This run uses the IHP SG13G2 PDK with a modified .lib file. The gates' delay, capacitance and power values were changed, so the results differ from those of the original IHP SG13G2. The other PDK files (.lef, .gds, wire RC) are unchanged.

--- config.mk ---
export PLATFORM = ihp-sg13g2
export DESIGN_NAME = fetch_stage
export DESIGN_NICKNAME = d
export VERILOG_FILES = /design/src/rtl/fetch_stage_pkg.sv /design/src/rtl/fetch_next_pc.sv /design/src/rtl/fetch_stage.sv
export SDC_FILE = /design/constraint.sdc
export NUM_CORES = 1
export LEC_CHECK = 0
export ABC_CLOCK_PERIOD_IN_PS = 4400
export BUFFER_PORTS_ARGS = -buffer_cell sg13g2_buf_1
export CAP_MARGIN = 20
export CORE_AREA = 18 18 221 224
export DETAILED_ROUTE_END_ITERATION = 16
export DIE_AREA = 0 0 239 242
export LIB_FILES = /design/modified/sg13g2_stdcell_typ_1p20V_25C.lib
export MAX_ROUTING_LAYER = Metal4
export PLACE_DENSITY = 0.54
export SETUP_SLACK_MARGIN = 0.2
export SYNTH_ARGS = -nofsm -noshare
export SYNTH_HDL_FRONTEND = slang
export SYNTH_SLANG_ARGS = --single-unit
--- constraint.sdc ---
create_clock -name clk -period 4.4 [get_ports clk]
set_input_delay 1.1 -clock clk [delete_from_list [all_inputs] [get_ports clk]]
set_output_delay 1.1 -clock clk [all_outputs]
set_load 0.05 [all_outputs]
--- src/rtl/fetch_stage_pkg.sv ---
// -----------------------------------------------------------------------------
// fetch_stage_pkg
//   Shared definitions for the instruction fetch stage:
//     - DEFAULT_RESET_PC : boot vector used as the RESET_PC parameter default
//     - br_type_e        : branch condition codes driven by decode on de_b_type
//     - fetch_state_e    : fetch FSM state encodings (RST / BOOT / RUN)
//     - branch_offset()  : sign-extended, word-scaled branch displacement
// -----------------------------------------------------------------------------
package fetch_stage_pkg;

    localparam logic [31:0] DEFAULT_RESET_PC = 32'hBFC0_0000;

    // Branch condition codes. Any code other than BEQ compares for inequality.
    typedef enum logic [3:0] {
        BR_BNE = 4'b0000,
        BR_BEQ = 4'b0001
    } br_type_e;

    typedef enum logic [1:0] {
        ST_RST  = 2'd0,
        ST_BOOT = 2'd1,
        ST_RUN  = 2'd2
    } fetch_state_e;

    // 16-bit immediate -> signed byte displacement (word offset << 2).
    function automatic logic [31:0] branch_offset(input logic [15:0] off);
        return {{14{off[15]}}, off, 2'b00};
    endfunction

endpackage : fetch_stage_pkg

--- src/rtl/fetch_next_pc.sv ---
// -----------------------------------------------------------------------------
// fetch_next_pc
//   Purely combinational branch/jump resolution for the instruction that decode
//   currently holds (whose address is fe_pc).
//
//   Ports:
//     fe_pc        in  32  address of the instruction in decode
//     de_is_b      in   1  instruction is BEQ/BNE
//     de_is_j      in   1  instruction is J/JAL
//     de_is_jr     in   1  instruction is JR
//     de_b_type    in   4  branch condition code (BEQ compares equal, else not-equal)
//     de_b_offset  in  16  branch immediate (word offset)
//     de_j_index   in  26  jump index
//     de_rs_data   in  32  forwarded rs value
//     de_rt_data   in  32  forwarded rt value
//     taken        out  1  control transfer will happen
//     target       out 32  destination address (meaningful only when taken)
// -----------------------------------------------------------------------------
module fetch_next_pc
    import fetch_stage_pkg::*;
(
    input  logic [31:0] fe_pc,
    input  logic        de_is_b,
    input  logic        de_is_j,
    input  logic        de_is_jr,
    input  logic [3:0]  de_b_type,
    input  logic [15:0] de_b_offset,
    input  logic [25:0] de_j_index,
    input  logic [31:0] de_rs_data,
    input  logic [31:0] de_rt_data,
    output logic        taken,
    output logic [31:0] target
);

    logic [31:0] pc_plus4;
    logic        rs_eq_rt;
    logic        b_cond;

    assign pc_plus4 = fe_pc + 32'd4;
    assign rs_eq_rt = (de_rs_data == de_rt_data);
    assign b_cond   = (de_b_type == BR_BEQ) ? rs_eq_rt : !rs_eq_rt;
    assign taken    = de_is_j | de_is_jr | (de_is_b & b_cond);

    // J/JR/B are mutually exclusive from decode; the ordering below only
    // fixes a deterministic target should more than one ever be asserted.
    always_comb begin
        target = pc_plus4 + branch_offset(de_b_offset);
        if (de_is_j) begin
            target = {pc_plus4[31:28], de_j_index, 2'b00};
        end else if (de_is_jr) begin
            target = de_rs_data;
        end
    end

endmodule : fetch_next_pc

--- src/rtl/fetch_stage.sv ---
// -----------------------------------------------------------------------------
// fetch_stage
//   First stage of the 5-stage MIPS pipeline. Issues instruction-SRAM reads,
//   tags the returned data with its address for decode, redirects the PC one
//   instruction after a taken branch/jump (architectural delay slot) and
//   replays the held instruction while decode stalls.
//
//   Parameters:
//     RESET_PC         first instruction address after reset
//
//   Ports:
//     clk              in   1  clock
//     resetn           in   1  synchronous active-low reset
//     inst_sram_en     out  1  SRAM read enable
//     inst_sram_addr   out 32  read address (data returns next cycle)
//     inst_sram_rdata  in  32  data for the address issued last cycle
//     de_stall         in   1  decode holds its instruction this cycle
//     de_is_b/j/jr     in   1  decode instruction class
//     de_b_type        in   4  branch condition code
//     de_b_offset      in  16  branch immediate
//     de_j_index       in  26  jump index
//     de_rs_data       in  32  forwarded rs value
//     de_rt_data       in  32  forwarded rt value
//     fe_inst          out 32  instruction to decode (0 when !fe_valid)
//     fe_pc            out 32  address of fe_inst
//     fe_valid         out  1  fe_inst is a real instruction
//     fe_redirect      out  1  this cycle's issue address is a branch target
// -----------------------------------------------------------------------------
module fetch_stage
    import fetch_stage_pkg::*;
#(
    parameter logic [31:0] RESET_PC = DEFAULT_RESET_PC
) (
    input  logic        clk,
    input  logic        resetn,
    output logic        inst_sram_en,
    output logic [31:0] inst_sram_addr,
    input  logic [31:0] inst_sram_rdata,
    input  logic        de_stall,
    input  logic        de_is_b,
    input  logic        de_is_j,
    input  logic        de_is_jr,
    input  logic [3:0]  de_b_type,
    input  logic [15:0] de_b_offset,
    input  logic [25:0] de_j_index,
    input  logic [31:0] de_rs_data,
    input  logic [31:0] de_rt_data,
    output logic [31:0] fe_inst,
    output logic [31:0] fe_pc,
    output logic        fe_valid,
    output logic        fe_redirect
);

    fetch_state_e state_q, state_d;
    logic [31:0]  fe_pc_q, fe_pc_d;
    logic         fe_valid_q, fe_valid_d;
    logic         br_pend_q, br_pend_d;
    logic [31:0]  br_target_q, br_target_d;

    logic         issue_en;
    logic [31:0]  issue_addr;
    logic         issue_redirect;

    logic         np_taken;
    logic [31:0]  np_target;

    fetch_next_pc u_next_pc (
        .fe_pc       (fe_pc_q),
        .de_is_b     (de_is_b),
        .de_is_j     (de_is_j),
        .de_is_jr    (de_is_jr),
        .de_b_type   (de_b_type),
        .de_b_offset (de_b_offset),
        .de_j_index  (de_j_index),
        .de_rs_data  (de_rs_data),
        .de_rt_data  (de_rt_data),
        .taken       (np_taken),
        .target      (np_target)
    );

    // NOTE: every signal assigned in this block gets a default first, so no
    // path through the case leaves one unassigned and no latch is inferred.
    always_comb begin
        state_d        = state_q;
        fe_pc_d        = fe_pc_q;
        fe_valid_d     = fe_valid_q;
        br_pend_d      = br_pend_q;
        br_target_d    = br_target_q;
        issue_en       = 1'b0;
        issue_addr     = RESET_PC;
        issue_redirect = 1'b0;

        unique case (state_q)
            ST_RST: begin
                state_d     = ST_BOOT;
                fe_pc_d     = RESET_PC;
                fe_valid_d  = 1'b0;
                br_pend_d   = 1'b0;
                br_target_d = '0;
            end

            ST_BOOT: begin
                issue_en   = 1'b1;
                issue_addr = RESET_PC;
                fe_pc_d    = RESET_PC;
                fe_valid_d = 1'b1;
                state_d    = ST_RUN;
            end

            ST_RUN: begin
                issue_en = 1'b1;
                if (de_stall) begin
                    // Re-read the held instruction; a pending target waits.
                    issue_addr = fe_pc_q;
                end else if (br_pend_q) begin
                    issue_addr     = br_target_q;
                    issue_redirect = 1'b1;
                    br_pend_d      = 1'b0;
                end else begin
                    issue_addr = fe_pc_q + 32'd4;
                end
                fe_pc_d = issue_addr;

                // The delay slot is already in flight this cycle, so a taken
                // branch only arms br_pend; it issues on a later cycle. Placed
                // after the consume above so a branch in a delay slot re-arms.
                if (fe_valid_q && !de_stall && np_taken) begin
                    br_pend_d   = 1'b1;
                    br_target_d = np_target;
                end
            end

            default: begin
                state_d = ST_RST;
            end
        endcase
    end

    // NOTE: state registers use non-blocking assignments so every flop samples
    // the pre-edge values regardless of process evaluation order.
    always_ff @(posedge clk) begin
        if (!resetn) begin
            state_q     <= ST_RST;
            fe_pc_q     <= RESET_PC;
            fe_valid_q  <= 1'b0;
            br_pend_q   <= 1'b0;
            br_target_q <= '0;
        end else begin
            state_q     <= state_d;
            fe_pc_q     <= fe_pc_d;
            fe_valid_q  <= fe_valid_d;
            br_pend_q   <= br_pend_d;
            br_target_q <= br_target_d;
        end
    end

    // While resetn is low the outputs take their reset values immediately, so
    // a pending target can never be issued in the cycle reset is asserted.
    always_comb begin
        inst_sram_en   = issue_en;
        inst_sram_addr = issue_addr;
        fe_redirect    = issue_redirect;
        fe_pc          = fe_pc_q;
        fe_valid       = fe_valid_q;
        if (!resetn) begin
            inst_sram_en   = 1'b0;
            inst_sram_addr = RESET_PC;
            fe_redirect    = 1'b0;
            fe_pc          = RESET_PC;
            fe_valid       = 1'b0;
        end
    end

    assign fe_inst = fe_valid ? inst_sram_rdata : 32'd0;

endmodule : fetch_stage
--- ihp-sg13g2_excerpts/config.mk ---
# Some lines of ihp-sg13g2/config.mk
# The design's config.mk overrides what is set with ?=.
export DONT_USE_CELLS += \
sg13g2_lgcp_1 \
sg13g2_sighold \
sg13g2_slgcp_1 \
sg13g2_dfrbp_2
export IO_PLACER_V ?= Metal2
export IO_PLACER_H ?= Metal3
export CORE_MARGIN ?= 17.5
export PLACE_DENSITY ?= 0.65
export MIN_ROUTING_LAYER    ?= Metal2
export MAX_ROUTING_LAYER    ?= Metal5
--- ihp-sg13g2_excerpts/tech.lef ---
# Some lines of ihp-sg13g2/lef/sg13g2_tech.lef
LAYER Metal2
  TYPE ROUTING ;
  DIRECTION VERTICAL ;
  PITCH 0.48 ;
  WIDTH 0.20 ;
END Metal2
LAYER Metal3
  TYPE ROUTING ;
  DIRECTION HORIZONTAL ;
  PITCH 0.42 ;
  WIDTH 0.20 ;
END Metal3
LAYER Metal4
  TYPE ROUTING ;
  DIRECTION VERTICAL ;
  PITCH 0.48 ;
  WIDTH 0.20 ;
END Metal4
LAYER Metal5
  TYPE ROUTING ;
  DIRECTION HORIZONTAL ;
  PITCH 0.42 ;
  WIDTH 0.20 ;
END Metal5
# Some lines of ihp-sg13g2/lef/sg13g2_stdcell.lef
SITE CoreSite
  CLASS CORE ;
  SIZE 0.48 BY 3.78 ;
END CoreSite
--- ihp-sg13g2_excerpts/setRC.tcl ---
# Some lines of ihp-sg13g2/setRC.tcl
# kohm/um and pF/um, for estimates until the routed wires are extracted.
set_layer_rc -layer Metal2 -resistance 2.53519E-03 -capacitance 1.69121E-04
set_layer_rc -layer Metal3 -resistance 1.54329E-03 -capacitance 1.82832E-04
set_layer_rc -layer Metal4 -resistance 6.31424E-04 -capacitance 1.66454E-04
set_layer_rc -layer Metal5 -resistance 6.84051E-04 -capacitance 8.57431E-05
set_wire_rc -signal -resistance 2.07259E-03 -capacitance 1.73072E-04
set_wire_rc -clock -resistance 2.48603E-03 -capacitance 1.44812E-04
--- ihp-sg13g2_excerpts/modified/cells.lib ---
/* Modified .lib (not the original IHP SG13G2 values) */
/* An excerpt, not the whole library; the values are the modified ones that the flow read. Cells:
   for some kinds of gate, the type with the most instances after synthesis (run 1). It also covers
   part of the worst setup path after layout (run 1). Delay tables are given for some arcs of that
   path, cut to the rows and columns near its slews and loads. Further tables are examples, with
   their first few index points only. Everything else is left out. */
/* /design/modified/sg13g2_stdcell_typ_1p20V_25C.lib (modified) */
library (sg13g2_stdcell_typ_1p20V_25C) {
  delay_model : table_lookup;
  capacitive_load_unit (1,pf);
  leakage_power_unit : "1pW";
  time_unit : "1ns";
  voltage_unit : "1V";
  nom_voltage : 1.2;
  power_lut_template (POWER_7x7ds1) {
    variable_1 : input_transition_time;
    variable_2 : total_output_net_capacitance;
  }
  lu_table_template (TIMING_DELAY_7x7ds1) {
    variable_1 : input_net_transition;
    variable_2 : total_output_net_capacitance;
  }
  power_lut_template (passive_POWER_7x1ds1) {
    variable_1 : input_transition_time;
  }
  cell (sg13g2_a21oi_1) {
    area : 9.072;
    cell_leakage_power : 138.517;
    pin (Y) {
      direction : "output";
      function : "!((A1*A2)+B1)";
      max_capacitance : 0.3;
      timing () {
        related_pin : "A1";
        timing_sense : negative_unate;
        timing_type : combinational;
        cell_rise (TIMING_DELAY_7x7ds1) {
          index_1 ("0.0186, 0.0966");
          index_2 ("0.001, 0.0234");
          values ( \
            "0.0314298, 0.119731", \
            "0.048674, 0.141479" \
          );
        }
      }
    }
    pin (A1) {
      direction : "input";
      capacitance : 0.00286322;
      rise_capacitance : 0.00283662;
      fall_capacitance : 0.00288982;
    }
    pin (A2) {
      direction : "input";
      capacitance : 0.00289702;
      rise_capacitance : 0.00294103;
      fall_capacitance : 0.002853;
    }
    pin (B1) {
      direction : "input";
      capacitance : 0.00273438;
      rise_capacitance : 0.00280136;
      fall_capacitance : 0.0026674;
    }
  }
  cell (sg13g2_and2_1) {
    area : 9.072;
    cell_leakage_power : 162.38;
    pin (X) {
      direction : "output";
      function : "(A*B)";
      max_capacitance : 0.3;
    }
    pin (A) {
      direction : "input";
      capacitance : 0.00330533;
      rise_capacitance : 0.00330768;
      fall_capacitance : 0.00330296;
    }
    pin (B) {
      direction : "input";
      capacitance : 0.00329696;
      rise_capacitance : 0.00336635;
      fall_capacitance : 0.00322756;
    }
  }
  cell (sg13g2_and4_1) {
    area : 14.5152;
    pin (X) {
      direction : "output";
      function : "(A*B*C*D)";
      max_capacitance : 0.3;
      timing () {
        related_pin : "D";
        timing_sense : positive_unate;
        timing_type : combinational;
        cell_rise (TIMING_DELAY_7x7ds1) {
          index_1 ("0.174, 0.3294, 0.6408");
          index_2 ("0.0234, 0.039");
          values ( \
            "0.207041, 0.241536", \
            "0.233087, 0.268188", \
            "0.272595, 0.308588" \
          );
        }
      }
    }
    pin (A) {
      direction : "input";
      capacitance : 0.0030807;
      rise_capacitance : 0.00306332;
      fall_capacitance : 0.00309808;
    }
    pin (B) {
      direction : "input";
      capacitance : 0.00324453;
      rise_capacitance : 0.00328934;
      fall_capacitance : 0.0031997;
    }
    pin (C) {
      direction : "input";
      capacitance : 0.00323855;
      rise_capacitance : 0.00329546;
      fall_capacitance : 0.00318163;
    }
    pin (D) {
      direction : "input";
      capacitance : 0.00324889;
      rise_capacitance : 0.00331808;
      fall_capacitance : 0.0031797;
    }
  }
  cell (sg13g2_buf_1) {
    area : 7.2576;
    cell_leakage_power : 232.769;
    pin (X) {
      direction : "output";
      function : "A";
      max_capacitance : 0.3;
      timing () {
        related_pin : "A";
        timing_sense : positive_unate;
        timing_type : combinational;
        cell_rise (TIMING_DELAY_7x7ds1) {
          index_1 ("0.0186, 0.0966");
          index_2 ("0.0234, 0.039, 0.0648, 0.108");
          values ( \
            "0.0807205, 0.111224, 0.161573, 0.245678", \
            "0.10446, 0.135012, 0.185283, 0.269517" \
          );
        }
      }
    }
    pin (A) {
      direction : "input";
      capacitance : 0.00219549;
      rise_capacitance : 0.00222395;
      fall_capacitance : 0.00216703;
    }
  }
  cell (sg13g2_dfrbpq_1) {
    area : 48.9888;
    cell_leakage_power : 587.093;
    pin (Q) {
      direction : "output";
      function : "IQ";
      max_capacitance : 0.3;
      timing () {
        related_pin : "CLK";
        timing_sense : non_unate;
        timing_type : rising_edge;
        cell_rise (TIMING_DELAY_7x7ds1) {
          index_1 ("0.0186, 0.0966");
          index_2 ("0.0234, 0.039, 0.0648");
          values ( \
            "0.206047, 0.246331, 0.31317", \
            "0.241523, 0.281915, 0.348421" \
          );
        }
      }
    }
    pin (CLK) {
      direction : "input";
      capacitance : 0.00274198;
      rise_capacitance : 0.00293966;
      fall_capacitance : 0.00251136;
      internal_power () {
        rise_power (passive_POWER_7x1ds1) {
          index_1 ("0.0186, 0.0966");
          values ( \
            "0.0197738, 0.0190823" \
          );
        }
      }
    }
    pin (D) {
      direction : "input";
      capacitance : 0.00140542;
      rise_capacitance : 0.00139543;
      fall_capacitance : 0.00141542;
    }
    pin (RESET_B) {
      direction : "input";
      capacitance : 0.00503579;
      rise_capacitance : 0.00504562;
      fall_capacitance : 0.0050276;
    }
    ff (IQ,IQN) {
      clear : "RESET_B'";
      clocked_on : "CLK";
      next_state : "D";
    }
  }
  cell (sg13g2_inv_1) {
    area : 5.4432;
    cell_leakage_power : 117.186;
    pin (Y) {
      direction : "output";
      function : "!(A)";
      max_capacitance : 0.3;
      timing () {
        related_pin : "A";
        timing_sense : negative_unate;
        timing_type : combinational;
        cell_rise (TIMING_DELAY_7x7ds1) {
          index_1 ("0.0186, 0.0966, 0.174");
          index_2 ("0.001, 0.0234, 0.039");
          values ( \
            "0.0133671, 0.055183, 0.0832891", \
            "0.0258917, 0.0827964, 0.112022", \
            "0.0321485, 0.10467, 0.137304" \
          );
        }
      }
    }
    pin (A) {
      direction : "input";
      capacitance : 0.00312552;
      rise_capacitance : 0.00318193;
      fall_capacitance : 0.00306912;
    }
  }
  cell (sg13g2_mux2_1) {
    area : 18.144;
    cell_leakage_power : 524.702;
    pin (X) {
      direction : "output";
      function : "(!S*A0)+(S*A1)";
      max_capacitance : 0.3;
      timing () {
        related_pin : "A0";
        timing_sense : positive_unate;
        timing_type : combinational;
        cell_rise (TIMING_DELAY_7x7ds1) {
          index_1 ("0.0186, 0.0966, 0.174");
          index_2 ("0.001, 0.0234, 0.039");
          values ( \
            "0.0505456, 0.0957274, 0.124127", \
            "0.0732667, 0.118661, 0.147123", \
            "0.0887282, 0.134694, 0.163247" \
          );
        }
      }
    }
    pin (A0) {
      direction : "input";
      capacitance : 0.00339227;
      rise_capacitance : 0.00344407;
      fall_capacitance : 0.00334046;
    }
    pin (A1) {
      direction : "input";
      capacitance : 0.00351922;
      rise_capacitance : 0.00357082;
      fall_capacitance : 0.00346763;
    }
    pin (S) {
      direction : "input";
      capacitance : 0.00616138;
      rise_capacitance : 0.00621784;
      fall_capacitance : 0.00610492;
    }
  }
  cell (sg13g2_nand2_1) {
    area : 7.2576;
    cell_leakage_power : 117.806;
    pin (Y) {
      direction : "output";
      function : "!(A*B)";
      max_capacitance : 0.3;
    }
    pin (A) {
      direction : "input";
      capacitance : 0.00412688;
      rise_capacitance : 0.00418653;
      fall_capacitance : 0.00406723;
    }
    pin (B) {
      direction : "input";
      capacitance : 0.00425871;
      rise_capacitance : 0.00442732;
      fall_capacitance : 0.00409009;
    }
  }
  cell (sg13g2_nand3_1) {
    area : 9.072;
    pin (Y) {
      direction : "output";
      function : "!(A*B*C)";
      max_capacitance : 0.3;
      timing () {
        related_pin : "A";
        timing_sense : negative_unate;
        timing_type : combinational;
        cell_fall (TIMING_DELAY_7x7ds1) {
          index_1 ("0.0966, 0.174, 0.3294");
          index_2 ("0.039, 0.0648, 0.108");
          values ( \
            "0.292034, 0.436768, 0.678732", \
            "0.326908, 0.471913, 0.713947", \
            "0.391157, 0.541307, 0.784025" \
          );
        }
      }
    }
    pin (A) {
      direction : "input";
      capacitance : 0.00411807;
      rise_capacitance : 0.00416951;
      fall_capacitance : 0.00406663;
    }
    pin (B) {
      direction : "input";
      capacitance : 0.00430357;
      rise_capacitance : 0.00445432;
      fall_capacitance : 0.00415282;
    }
    pin (C) {
      direction : "input";
      capacitance : 0.00426021;
      rise_capacitance : 0.00443336;
      fall_capacitance : 0.00408707;
    }
  }
  cell (sg13g2_nor2_1) {
    area : 7.2576;
    cell_leakage_power : 165.847;
    pin (Y) {
      direction : "output";
      function : "!(A+B)";
      max_capacitance : 0.3;
    }
    pin (A) {
      direction : "input";
      capacitance : 0.00374004;
      rise_capacitance : 0.00370498;
      fall_capacitance : 0.00377509;
    }
    pin (B) {
      direction : "input";
      capacitance : 0.00359044;
      rise_capacitance : 0.00368111;
      fall_capacitance : 0.00349977;
    }
  }
  cell (sg13g2_nor4_2) {
    area : 21.7728;
    pin (Y) {
      direction : "output";
      function : "!(A+B+C+D)";
      max_capacitance : 0.6;
      timing () {
        related_pin : "C";
        timing_sense : negative_unate;
        timing_type : combinational;
        cell_rise (TIMING_DELAY_7x7ds1) {
          index_1 ("0.0966, 0.174");
          index_2 ("0.001, 0.0468");
          values ( \
            "0.072554, 0.247356", \
            "0.0825804, 0.262658" \
          );
        }
      }
    }
    pin (A) {
      direction : "input";
      capacitance : 0.00708342;
      rise_capacitance : 0.00700159;
      fall_capacitance : 0.00716524;
    }
    pin (B) {
      direction : "input";
      capacitance : 0.00703211;
      rise_capacitance : 0.00701077;
      fall_capacitance : 0.00705344;
    }
    pin (C) {
      direction : "input";
      capacitance : 0.00697663;
      rise_capacitance : 0.00701118;
      fall_capacitance : 0.00694208;
    }
    pin (D) {
      direction : "input";
      capacitance : 0.00680678;
      rise_capacitance : 0.00703398;
      fall_capacitance : 0.00657959;
    }
  }
  cell (sg13g2_o21ai_1) {
    area : 9.072;
    cell_leakage_power : 140.57;
    pin (Y) {
      direction : "output";
      function : "!((A1+A2)*B1)";
      max_capacitance : 0.3;
      timing () {
        related_pin : "A2";
        timing_sense : negative_unate;
        timing_type : combinational;
        cell_fall (TIMING_DELAY_7x7ds1) {
          index_1 ("0.0966, 0.174, 0.3294, 0.6408");
          index_2 ("0.001, 0.0234");
          values ( \
            "0.0531808, 0.14343", \
            "0.0639806, 0.168004", \
            "0.0767565, 0.207578", \
            "0.0900192, 0.267266" \
          );
        }
      }
      internal_power () {
        related_pin : "B1";
        rise_power (POWER_7x7ds1) {
          index_1 ("0.0186, 0.0966, 0.174");
          index_2 ("0.001, 0.0234");
          values ( \
            "0.00243386, 0.00317192", \
            "0.00221345, 0.00283272", \
            "0.00242654, 0.00262483" \
          );
        }
      }
    }
    pin (A1) {
      direction : "input";
      capacitance : 0.00401214;
      rise_capacitance : 0.00412237;
      fall_capacitance : 0.00390191;
    }
    pin (A2) {
      direction : "input";
      capacitance : 0.00397531;
      rise_capacitance : 0.00419777;
      fall_capacitance : 0.00375286;
    }
    pin (B1) {
      direction : "input";
      capacitance : 0.00381946;
      rise_capacitance : 0.00392655;
      fall_capacitance : 0.00371237;
    }
  }
  cell (sg13g2_or3_1) {
    area : 12.7008;
    cell_leakage_power : 140.211;
    pin (X) {
      direction : "output";
      function : "(A+B+C)";
      max_capacitance : 0.3;
    }
    pin (A) {
      direction : "input";
      capacitance : 0.00329467;
      rise_capacitance : 0.00330811;
      fall_capacitance : 0.00328125;
    }
    pin (B) {
      direction : "input";
      capacitance : 0.00321009;
      rise_capacitance : 0.00325676;
      fall_capacitance : 0.00316342;
    }
    pin (C) {
      direction : "input";
      capacitance : 0.00305191;
      rise_capacitance : 0.00317423;
      fall_capacitance : 0.00292961;
    }
  }
  cell (sg13g2_or4_1) {
    area : 14.5152;
    pin (X) {
      direction : "output";
      function : "(A+B+C+D)";
      max_capacitance : 0.3;
      timing () {
        related_pin : "B";
        timing_sense : positive_unate;
        timing_type : combinational;
        cell_fall (TIMING_DELAY_7x7ds1) {
          index_1 ("0.3294, 0.6408");
          index_2 ("0.039, 0.0648, 0.108");
          values ( \
            "0.301326, 0.349749, 0.425982", \
            "0.340454, 0.390435, 0.466953" \
          );
        }
      }
    }
    pin (A) {
      direction : "input";
      capacitance : 0.00328657;
      rise_capacitance : 0.0033033;
      fall_capacitance : 0.00326984;
    }
    pin (B) {
      direction : "input";
      capacitance : 0.00317138;
      rise_capacitance : 0.00321596;
      fall_capacitance : 0.00312682;
    }
    pin (C) {
      direction : "input";
      capacitance : 0.00312978;
      rise_capacitance : 0.00319452;
      fall_capacitance : 0.00306504;
    }
    pin (D) {
      direction : "input";
      capacitance : 0.00302551;
      rise_capacitance : 0.00315794;
      fall_capacitance : 0.00289307;
    }
  }
  cell (sg13g2_tiehi) {
    area : 7.2576;
    cell_leakage_power : 111.487;
    pin (L_HI) {
      direction : "output";
      function : "1";
    }
  }
  cell (sg13g2_xnor2_1) {
    area : 14.5152;
    cell_leakage_power : 329.156;
    pin (Y) {
      direction : "output";
      function : "!(A^B)";
      max_capacitance : 0.3;
      timing () {
        related_pin : "B";
        timing_sense : non_unate;
        timing_type : combinational;
        cell_rise (TIMING_DELAY_7x7ds1) {
          index_1 ("0.0186, 0.0966");
          index_2 ("0.001, 0.0234, 0.039");
          values ( \
            "0.0476114, 0.182012, 0.272935", \
            "0.0761935, 0.218385, 0.309601" \
          );
        }
      }
      internal_power () {
        related_pin : "B";
        rise_power (POWER_7x7ds1) {
          index_1 ("0.0186, 0.0966, 0.174");
          index_2 ("0.001, 0.0234, 0.039");
          values ( \
            "0.0134434, 0.0133875, 0.0130825", \
            "0.0128735, 0.01314, 0.0130752", \
            "0.012883, 0.0131635, 0.0130706" \
          );
        }
      }
    }
    pin (A) {
      direction : "input";
      capacitance : 0.00663371;
      rise_capacitance : 0.00667288;
      fall_capacitance : 0.00659455;
    }
    pin (B) {
      direction : "input";
      capacitance : 0.00600421;
      rise_capacitance : 0.00602934;
      fall_capacitance : 0.00597907;
    }
  }
}
The following results are with the modified .lib, not the original.
; ---- Yosys cells after proc, flatten, opt, wreduce, memory -nomap -nowiden
; Cells that the tools add are included.
[classes]
add_sub_neg = 2
n_mul = 0
div = 0
order_cmp = 0
n_eq_ne = 6
shift = 0
mux = 24
bitwise = 3
reduce_logical = 12
[ops]
columns = cell, count
row1 = $mux W32, 9
row2 = $pmux W32 S2, 2
row3 = $add A32 B3 Y32 const B, 1
row4 = $add A32 B32 Y32, 1
row5 = $eq A32 B32 Y1, 1
row6 = $mux W1, 10
row7 = $pmux W2 S3, 1
row8 = $reduce_bool A2 Y1, 3
row9 = $eq A4 B1 Y1 const B, 1
row10 = $pmux W1 S2, 2
row11 = $reduce_and A2 Y1, 2
row12 = $reduce_or A2 Y1, 2
row13 = $ne A3 B3 Y1 const B, 1
row14 = $eq A2 B1 Y1 const B, 1
row15 = $eq A2 B2 Y1 const B, 1
row16 = $logic_and A1 B1 Y1, 2
row17 = $logic_not A1 Y1, 2
row18 = $logic_not A2 Y1, 1
row19 = $ne A2 B2 Y1 const B, 1
row20 = $or A1 B1 Y1, 2
row21 = $and A1 B1 Y1, 1
[word_totals]
reg_bits = 68
latch_bits = 0
ramBits = 0
mem_bits_ro = 0
input_bits = 148
out_inout_bits = 99
mem_count = 0

; ---- Logic depth before layout (Yosys ltp)
; Gate-level depths: netlist (run 1).
[depth]
word_depth = 8
depth_mapped = 15
ltp_nobuf = 10

; ---- Modules after synthesis
; From an unflattened synthesis (run 1), not the netlist that was laid out.
[unflattened]
cells_unflattened = 1229
area_unflattened_um2 = 14910.2
[modules_own_cells]
columns = module, instances, cells_each, area_per_inst_um2, seq_area_each_um2
row1 = fetch_stage, 1, 615, 8573.1, 3331.2
row2 = fetch_next_pc, 1, 614, 6337.2, 0.0

; ---- Least setup slack after synthesis (run 1)
; OpenSTA, ideal clock, no wires.
[synth_timing]
kind = input port to output port
from = input port de_stall
to = output port inst_sram_addr[23]
arrival_time_ps = 1875
slack_ps = 1425
stages = 5
path_cell_list = buf_1 -> inv_1 -> nand2_1 -> o21ai_1 -> o21ai_1
[synth_between]
elab_chain_cells = 3
[synth_rtl]
columns = element, line_no
row1 = from (decl), fetch_stage.sv:39  ; input logic de_stall,
row2 = $mux W32, fetch_stage.sv:112  ; if (de_stall) begin
row3 = $mux W32, fetch_stage.sv:93  ; unique case (state_q)
row4 = $mux W32, fetch_stage.sv:165  ; if (!resetn) begin
row5 = to (decl), fetch_stage.sv:37  ; output logic [31:0] inst_sram_addr,
; Every way passes these cells.

; ---- Final worst setup path (run 1)
[layout_timing]
from = register fe_pc_q[5]
to = output port inst_sram_addr[31]
[layout_between]
elab_chain_cells = 5
[layout_rtl]
columns = element, line_no
row1 = from (decl), fetch_stage.sv:55  ; logic [31:0] fe_pc_q, fe_pc_d;
row2 = from (signal assigned), fetch_stage.sv:150  ; fe_pc_q <= fe_pc_d;
row3 = $add A32 B3 Y32, fetch_stage.sv:120  ; issue_addr = fe_pc_q + 32'd4;
row4 = $mux W32, fetch_stage.sv:115  ; end else if (br_pend_q) begin
row5 = $mux W32, fetch_stage.sv:112
row6 = $mux W32, fetch_stage.sv:93
row7 = $mux W32, fetch_stage.sv:165
; Every way passes these cells.

; ---- Use of the excerpt's cells after synthesis (run 1)
[synth_cells_by_type]
columns = cell_type, count, total_area_um2
row1 = o21ai_1, 119, 1079.6
row2 = buf_1, 106, 769.3
row3 = nor2_1, 98, 711.2
row4 = a21oi_1, 83, 753.0
row5 = xnor2_1, 75, 1088.6
row6 = nand2_1, 75, 544.3
row7 = and2_1, 72, 653.2
row8 = dfrbpq_1, 68, 3331.2
row9 = inv_1, 50, 272.2
row10 = nand3_1, 41, 372.0
row11 = mux2_1, 17, 308.4
row12 = or3_1, 11, 139.7
row13 = and4_1, 10, 145.2
row14 = or4_1, 4, 58.1
row15 = nor4_2, 3, 65.3
row16 = tiehi, 1, 7.3
row17 = other types (20), 341, 3893.9
row18 = all cells, 1174, 14192.5

; ---- Slew, load and delay along the final worst setup path (run 1)
; Extracted parasitics: loads include the wires, and delays are computed at the effective capacitance, not at the whole load.
[layout_launch]
kind = flip-flop to output port
launch_clock_arrival_ns = 0.1949
[layout_arcs]
columns = cell_type, arc, edges, wire_delay_in_ns, input_transition_ns, output_load_pF, cell_delay_ns, out_arrival_ns
row1 = dfrbpq_1, CLK -> Q, rise -> rise, 0.0000, 0.0177, 0.0336, 0.2318, 0.4267
row2 = nand3_1, A -> Y, rise -> fall, 0.0006, 0.1319, 0.0478, 0.3572, 0.7846
row3 = or4_1, B -> X, fall -> fall, 0.0001, 0.3815, 0.0587, 0.3433, 1.1280
row4 = nor4_2, C -> Y, fall -> rise, 0.0030, 0.1611, 0.0391, 0.2293, 1.3602
row5 = and4_1, D -> X, rise -> rise, 0.0011, 0.2390, 0.0347, 0.2426, 1.6040
row6 = nand2_1, B -> Y, rise -> fall, 0.0009, 0.1200, 0.0070, 0.0877, 1.6926
row7 = xnor2_1, B -> Y, fall -> rise, 0.0001, 0.0562, 0.0228, 0.1954, 1.8881
row8 = o21ai_1, A2 -> Y, rise -> fall, 0.0001, 0.2132, 0.0077, 0.1001, 1.9883
row9 = o21ai_1, A2 -> Y, fall -> rise, 0.0001, 0.0641, 0.0055, 0.0921, 2.0805
row10 = nand2b_1, A_N -> Y, rise -> rise, 0.0000, 0.0796, 0.0098, 0.0977, 2.1782
row11 = buf_1, A -> X, rise -> rise, 0.0001, 0.0651, 0.0521, 0.1505, 2.3288
[layout_path_end]
arrival_time_ns = 2.3295
required_ns = 3.3000
slack_ns = 0.9705

The following results are with the modified .lib, not the original.
==> impl_metrics.env, run 1 <==
export IMPL_wl_mm=48.7
export IMPL_finalCritPeriodShare_pct=77.9
export IMPL_critPathMaxFanout=8
export IMPL_cts_buffers=17
export IMPL_failed_checks="max-fanout violations"
export IMPL_syn2layout_area_growth_pct=19.2
export IMPL_fin_area_mm2=0.0169
export IMPL_cts_tree="done"
export IMPL_synth_distinct_cells=36
export IMPL_fanout_violations=1
export IMPL_clock_latency_ns=0.20
export IMPL_crit_required_ns=3.30
export IMPL_tap_cells=0
export IMPL_viasPerCell=6.35
export IMPL_synth_seq_cells=68
export IMPL_hold_violations=0
export IMPL_antenna_found_initial=0
export IMPL_htree_num_levels=4
export IMPL_drv_cap=0
export IMPL_startpoint_type="flip-flop"
export IMPL_diodes=0
export IMPL_final_common_cell="buf_1"
export IMPL_max_freq_mhz=292
export IMPL_min_from="state_q[1]$_SDFFE_PN0N_"
export IMPL_fin_skew_ns=0.00331
export IMPL_ys_warn_count=1
export IMPL_routabilityCongestion=0.653
export IMPL_drive_above_1_share_pct=1.74
export IMPL_seq_area_frac_synth_pct=23.5
export IMPL_die_y_um=242
export IMPL_cts_root_buffer_cell="buf_8"
export IMPL_nets=1629
export IMPL_gr_total_overflow=0
export IMPL_first_pass_iters=5
export IMPL_cts_setup_buffers=0
export IMPL_core_mm2=0.0413
export IMPL_slew_limit_headroom_pct=81.9
export IMPL_synth_top_flop_cell="dfrbpq_1"
export IMPL_drc=0
export IMPL_start_util_pct=34.3
export IMPL_cp_arrival_ns=2.33
export IMPL_setup_viol=0
export IMPL_r2r_slack_ns=1.95
export IMPL_path_class="reg2out"
export IMPL_num_rows=54
export IMPL_layout_common_cells="buf_1 (352), o21ai_1 (119), nor2_1 (98)"
export IMPL_clk_path_buf_depth=2
export IMPL_grt_pass1_vias=9385
export IMPL_fillers=2793
export IMPL_ios=247
export IMPL_io_buffers=246
export IMPL_routedWlPerCell_um=32.6
export IMPL_vias=9474
export IMPL_grt_util_all_layers_pct=15.1
export IMPL_holdWs_ns=0.248
export IMPL_cp_startpoint="fe_pc_q[5]$_SDFFE_PN0P_"
export IMPL_rsz0062_at_grt="no"
export IMPL_tns_ns=0
export IMPL_die_w_um=239
export IMPL_status="finished, violations left"
export IMPL_dieArea_mm2=0.0578
export IMPL_postRouteAntennaNets=0
export IMPL_placed_area_mm2=0.0161
export IMPL_hp_class="reg2reg"
export IMPL_cts_resized=0
export IMPL_fin_crit_ns=3.43
export IMPL_clock_sinks=68
export IMPL_tightestPinTransition_ns=0.454
export IMPL_grt_pass1_wl_mm=70.5
export IMPL_synth_cells=1174
export IMPL_drt_initial_drc_count=687
export IMPL_power_leakage_nw=2940
export IMPL_peakVddDrop_v=0.00333
export IMPL_fin_util_pct=40.9
export IMPL_r2r_start="fe_pc_q[2]$_SDFFE_PN0P_"
export IMPL_power_density_mw_per_mm2=168
export IMPL_hold_buffers=0
export IMPL_dp_hpwl_mm=41.0
export IMPL_netlist_area_mm2=0.0142
export IMPL_grt_max_degree=17
export IMPL_final_cells=1491
export IMPL_crit_path_end_kind="primary output"
export IMPL_drv_slew=0
export IMPL_place_inst=1462
export IMPL_syn_area_per_cell_um2=12.1
export IMPL_path_clk_slew_ns=0.02
-- worst max-delay path: stages, from the launching register on --
cell	delay [ns]
dfrbpq_1	0.23
nand3_1	0.36
or4_1	0.34
nor4_2	0.23
and4_1	0.24
nand2_1	0.09
xnor2_1	0.20
o21ai_1	0.10
o21ai_1	0.09
nand2b_1	0.10
buf_1	0.15
-- registers in the layout (all words and copies together) (netlist names) --
register and count:
br_pend_q 1, state_q 2, fe_pc_q 32, br_target_q 32, fe_valid_q 1
-- where the power goes --
group          switching [W]  total [W]  internal [W]
clock               0.000255   0.000947      0.000690
sequential         0.0000177    0.00157       0.00155
combinational       0.000194   0.000326      0.000132
-- layer usage --
| layer | global-route usage, % | routed length, um | part of all wire, % | vias up |
|---|---|---|---|---|
| Metal5 | - | 0 | 0 | - |
| Metal4 | 0.213 | 2020 | 4.1 | 0 |
| Metal3 | 17.1 | 21200 | 44 | 262 |
| Metal2 | 27.4 | 25400 | 52 | 4495 |
| Metal1 | - | - | - | 4717 |
-- cell families after synthesis --
| logic type | after synthesis | share of synthesized area (%) |
|---|---|---|
| compound gates | 317 | 23.1 |
| xor+xnor | 86 | 8.80 |
| buf+inv | 181 | 9.86 |
| flops | 68 | 23.5 |
| mux | 17 | 2.17 |
| other cells | 1 | 0.0511 |
| simple gates | 504 | 32.6 |
-- final timing paths --
kind,to,cells after the start
setup / recovery,inst_sram_addr[31],10
setup reg to reg,br_target_q[30]$_SDFFE_PN0P_,13
hold reg to reg,state_q[0]$_SDFFE_PN0N_,1
hold / removal,state_q[0]$_SDFFE_PN0N_,1
-- through the flow --
step / worst slack, ns / power, W
after global routing: 0.747 / 0.00292
final: 0.971 / 0.00285
after floorplan: 1.43 / 0.00178
after global placement: 1.20 / 0.00190
after detailed placement: 1.15 / 0.00190
after CTS: 0.955 / 0.00285
-- synth_stat cells, types with 32 or more instances --
| cell type | instances | area (um^2) |
|---|---|---|
| xnor2_1 | 75 | 1090 |
| dfrbpq_1 | 68 | 3330 |
| a21o_1 | 41 | 521 |
| a221oi_1 | 32 | 464 |
| a21oi_1 | 83 | 753 |
| nand3_1 | 41 | 372 |
| o21ai_1 | 119 | 1080 |
| inv_1 | 50 | 272 |
| a22oi_1 | 42 | 456 |
| buf_1 | 106 | 769 |
| nand2_1 | 75 | 544 |
| nor3_1 | 58 | 526 |
| nor2_1 | 98 | 711 |
| and2_1 | 72 | 653 |
-- area by class of cell --
cell class,count,area (um^2),share of cell area [%]
clock buffers,17,749,4.43
clock inverters,12,65.3,0.386
inverters,50,272,1.61
multi-input cells,924,9460,55.9
flip-flops and latches,68,3330,19.7
tie cells,68,494,2.92
repair buffers,352,2550,15.1
Power figures use the tool's default switching activity.
==> run 2: changes to the inputs <==
--- a/config.mk
+++ b/config.mk
@@ -5,7 +5,7 @@
 export SDC_FILE = /design/constraint.sdc
 export NUM_CORES = 1
 export LEC_CHECK = 0
-export ABC_CLOCK_PERIOD_IN_PS = 4400
+export ABC_CLOCK_PERIOD_IN_PS = 3300
 export BUFFER_PORTS_ARGS = -buffer_cell sg13g2_buf_1
 export CAP_MARGIN = 20
 export CORE_AREA = 18 18 221 224
==> constraint.sdc (replaced) <==
create_clock -name clk -period 3.3 [get_ports clk]
set_input_delay 0.825 -clock clk [delete_from_list [all_inputs] [get_ports clk]]
set_output_delay 0.825 -clock clk [all_outputs]
set_load 0.05 [all_outputs]
The following results are with the modified .lib, not the original.
==> run 2 against run 1 <==
  * Largest cell class unchanged
  * Design area grew 1.7%
  * Sequential share of layout area fell by 0.32 points
  * The flow still finishes with violations (max-fanout violations)
  * Setup slack worse by 0.59 ns
  * Critical path type unchanged
==> impl_metrics.env, run 2 (synthesized netlist as in run 1, its figures left out) <==
export IMPL_clock_sinks=68
export IMPL_cts_resized=0
export IMPL_finalCritPeriodShare_pct=88.6
export IMPL_worst_r2r_cell_count=13
export IMPL_crit_path_end_kind="primary output"
export IMPL_tap_cells=0
export IMPL_p_clk_share_pct=33.2
export IMPL_routabilityCongestion=0.651
export IMPL_start_util_pct=34.3
export IMPL_cts_root_buffer_cell="buf_8"
export IMPL_antenna_found_initial=0
export IMPL_first_pass_iters=5
export IMPL_power_leakage_nw=2930
export IMPL_startpoint_type="flip-flop"
export IMPL_hold_violations=0
export IMPL_cp_slowest_stage_delay_ns=0.31
export IMPL_cts_buffers=17
export IMPL_grt_util_all_layers_pct=15.2
export IMPL_setup_viol=0
export IMPL_worstReg2RegEnd="br_target_q[29]$_SDFFE_PN0P_"
export IMPL_hp_class="reg2reg"
export IMPL_switchingPower_w=0.000623
export IMPL_drc=0
export IMPL_fin_skew_ns=0.00381
export IMPL_routedWlPerCell_um=32.8
export IMPL_rsz0062_at_grt="no"
export IMPL_place_inst=1467
export IMPL_cts_tree="done"
export IMPL_layout_common_cells="buf_1 (341), o21ai_1 (119), nor2_1 (98)"
export IMPL_clk_path_buf_depth=2
export IMPL_fanout_violations=1
export IMPL_min_from="br_target_q[4]$_SDFFE_PN0P_"
export IMPL_min_to="br_target_q[4]$_SDFFE_PN0P_"
export IMPL_grt_max_degree=17
export IMPL_cp_arrival_ns=2.10
export IMPL_io_buffers=246
export IMPL_core_mm2=0.0413
export IMPL_top_regs="br_target_q x32, fe_pc_q x32, state_q x2"
export IMPL_grt_pass1_vias=9468
export IMPL_path_class="reg2out"
export IMPL_critPathSlowestCell="or4_1"
export IMPL_htree_num_levels=4
export IMPL_drv_cap=0
export IMPL_crit_required_ns=2.47
export IMPL_p_int_w=0.00317
export IMPL_dieArea_mm2=0.0578
export IMPL_grt_pass1_wl_mm=71.0
export IMPL_failed_checks="max-fanout violations"
export IMPL_path_clk_slew_ns=0.02
export IMPL_num_rows=54
export IMPL_peakVddDrop_v=0.00400
export IMPL_critPathMaxFanout=8
export IMPL_clock_latency_ns=0.20
export IMPL_max_freq_mhz=342
export IMPL_tightestPinTransition_ns=0.501
export IMPL_die_y_um=242
export IMPL_syn2layout_area_growth_pct=21.2
export IMPL_die_w_um=239
export IMPL_vias=9481
export IMPL_fin_crit_ns=2.92
export IMPL_cp_cell_sequence="nand3_1 -> buf_1 -> or4_1 -> nor4_2 -> and4_1 -> nand2_1 -> xnor2_1 -> o21ai_1 -> o21ai_1 -> nand2b_1 -> buf_8"
export IMPL_dp_hpwl_mm=41.5
export IMPL_slew_limit_headroom_pct=80.0
export IMPL_drive_above_1_share_pct=2.81
export IMPL_drv_slew=0
export IMPL_viasPerCell=6.34
export IMPL_nets=1634
export IMPL_r2r_slack_ns=1.07
export IMPL_switching_share_pct=16.4
export IMPL_cp_startpoint="fe_pc_q[7]$_SDFFE_PN0P_"
export IMPL_drt_initial_drc_count=670
export IMPL_cts_setup_buffers=0
export IMPL_gr_total_overflow=0
export IMPL_tns_ns=0
export IMPL_ios=247
export IMPL_r2r_start="fe_pc_q[2]$_SDFFE_PN0P_"
export IMPL_final_cells=1496
export IMPL_power_density_mw_per_mm2=221
export IMPL_hold_buffers=0
export IMPL_postRouteAntennaNets=0
export IMPL_diodes=0
export IMPL_final_common_cell="buf_1"
export IMPL_min_delay_path_depth=2
export IMPL_combPwrFrac_pct=11.5
export IMPL_status="finished, violations left"
export IMPL_fillers=2756
export IMPL_wl_mm=49.1
export IMPL_critPathMostFrequentCell="o21ai_1"
export IMPL_seqPwrFrac_pct=55.3
[run 2: final cells by class]
class                   count  area, um^2  area share, %
multi-input cells         924        9460           55.0
flip-flops and latches     68        3330           19.4
repair buffers            357        2840           16.5
clock buffers              17         749           4.36
tie cells                  68         494           2.87
inverters                  50         272           1.58
clock inverters            12        65.3          0.380
[run 2: power groups by stage]
stage / logic [W] / registers, W / clock network, W
2_1_floorplan: 0.000285 / 0.00209 / 0
3_3_place_gp: 0.000429 / 0.00211 / 0
3_5_place_dp: 0.000432 / 0.00211 / 0
4_1_cts: 0.000434 / 0.00210 / 0.00127
5_1_grt: 0.000475 / 0.00210 / 0.00131
6_report: 0.000438 / 0.00210 / 0.00126
[run 2: worst max-delay path, delay by kind of cell, from the launching register on]
kind | cells | cell delay (ns)
compound gates | 2 | 0.20
xor+xnor | 1 | 0.17
buf+inv | 2 | 0.21
flops | 1 | 0.24
simple gates | 6 | 1.07
[run 2: layer usage]
layer | part of all wire, % | vias to the layer above | routed length [um] | GRT usage, %
Metal4 | 4.0 | 0 | 1980 | 0.296
Metal5 | 0 | - | 0 | -
Metal2 | 52 | 4508 | 25700 | 27.4
Metal3 | 44 | 254 | 21400 | 17.3
Metal1 | - | 4719 | - | -
[run 2: worst max path at each step]
stage / endpoint / slack, ns / cells after the start
detailed placement: inst_sram_addr[31] / 0.61 / 11
floorplan: inst_sram_addr[23] / 0.88 / 5
finish: inst_sram_addr[31] / 0.38 / 11
CTS: inst_sram_addr[31] / 0.36 / 11
global placement: inst_sram_addr[31] / 0.63 / 11
global route: inst_sram_addr[31] / 0.23 / 11
[run 2: stage by stage]
step                setup WS, ns  util [%]  total power (W)  hold slack, ns  cell area [um^2]
finish                     0.376      41.6          0.00380           0.266             17200
detailed placement         0.605      39.6          0.00254           0.258             16400
CTS                        0.362      41.6          0.00380           0.263             17200
global route               0.231      41.6          0.00389           0.275             17200
floorplan                  0.875         -          0.00238           0.240             14700
global placement           0.632      39.6          0.00254           0.254             16400
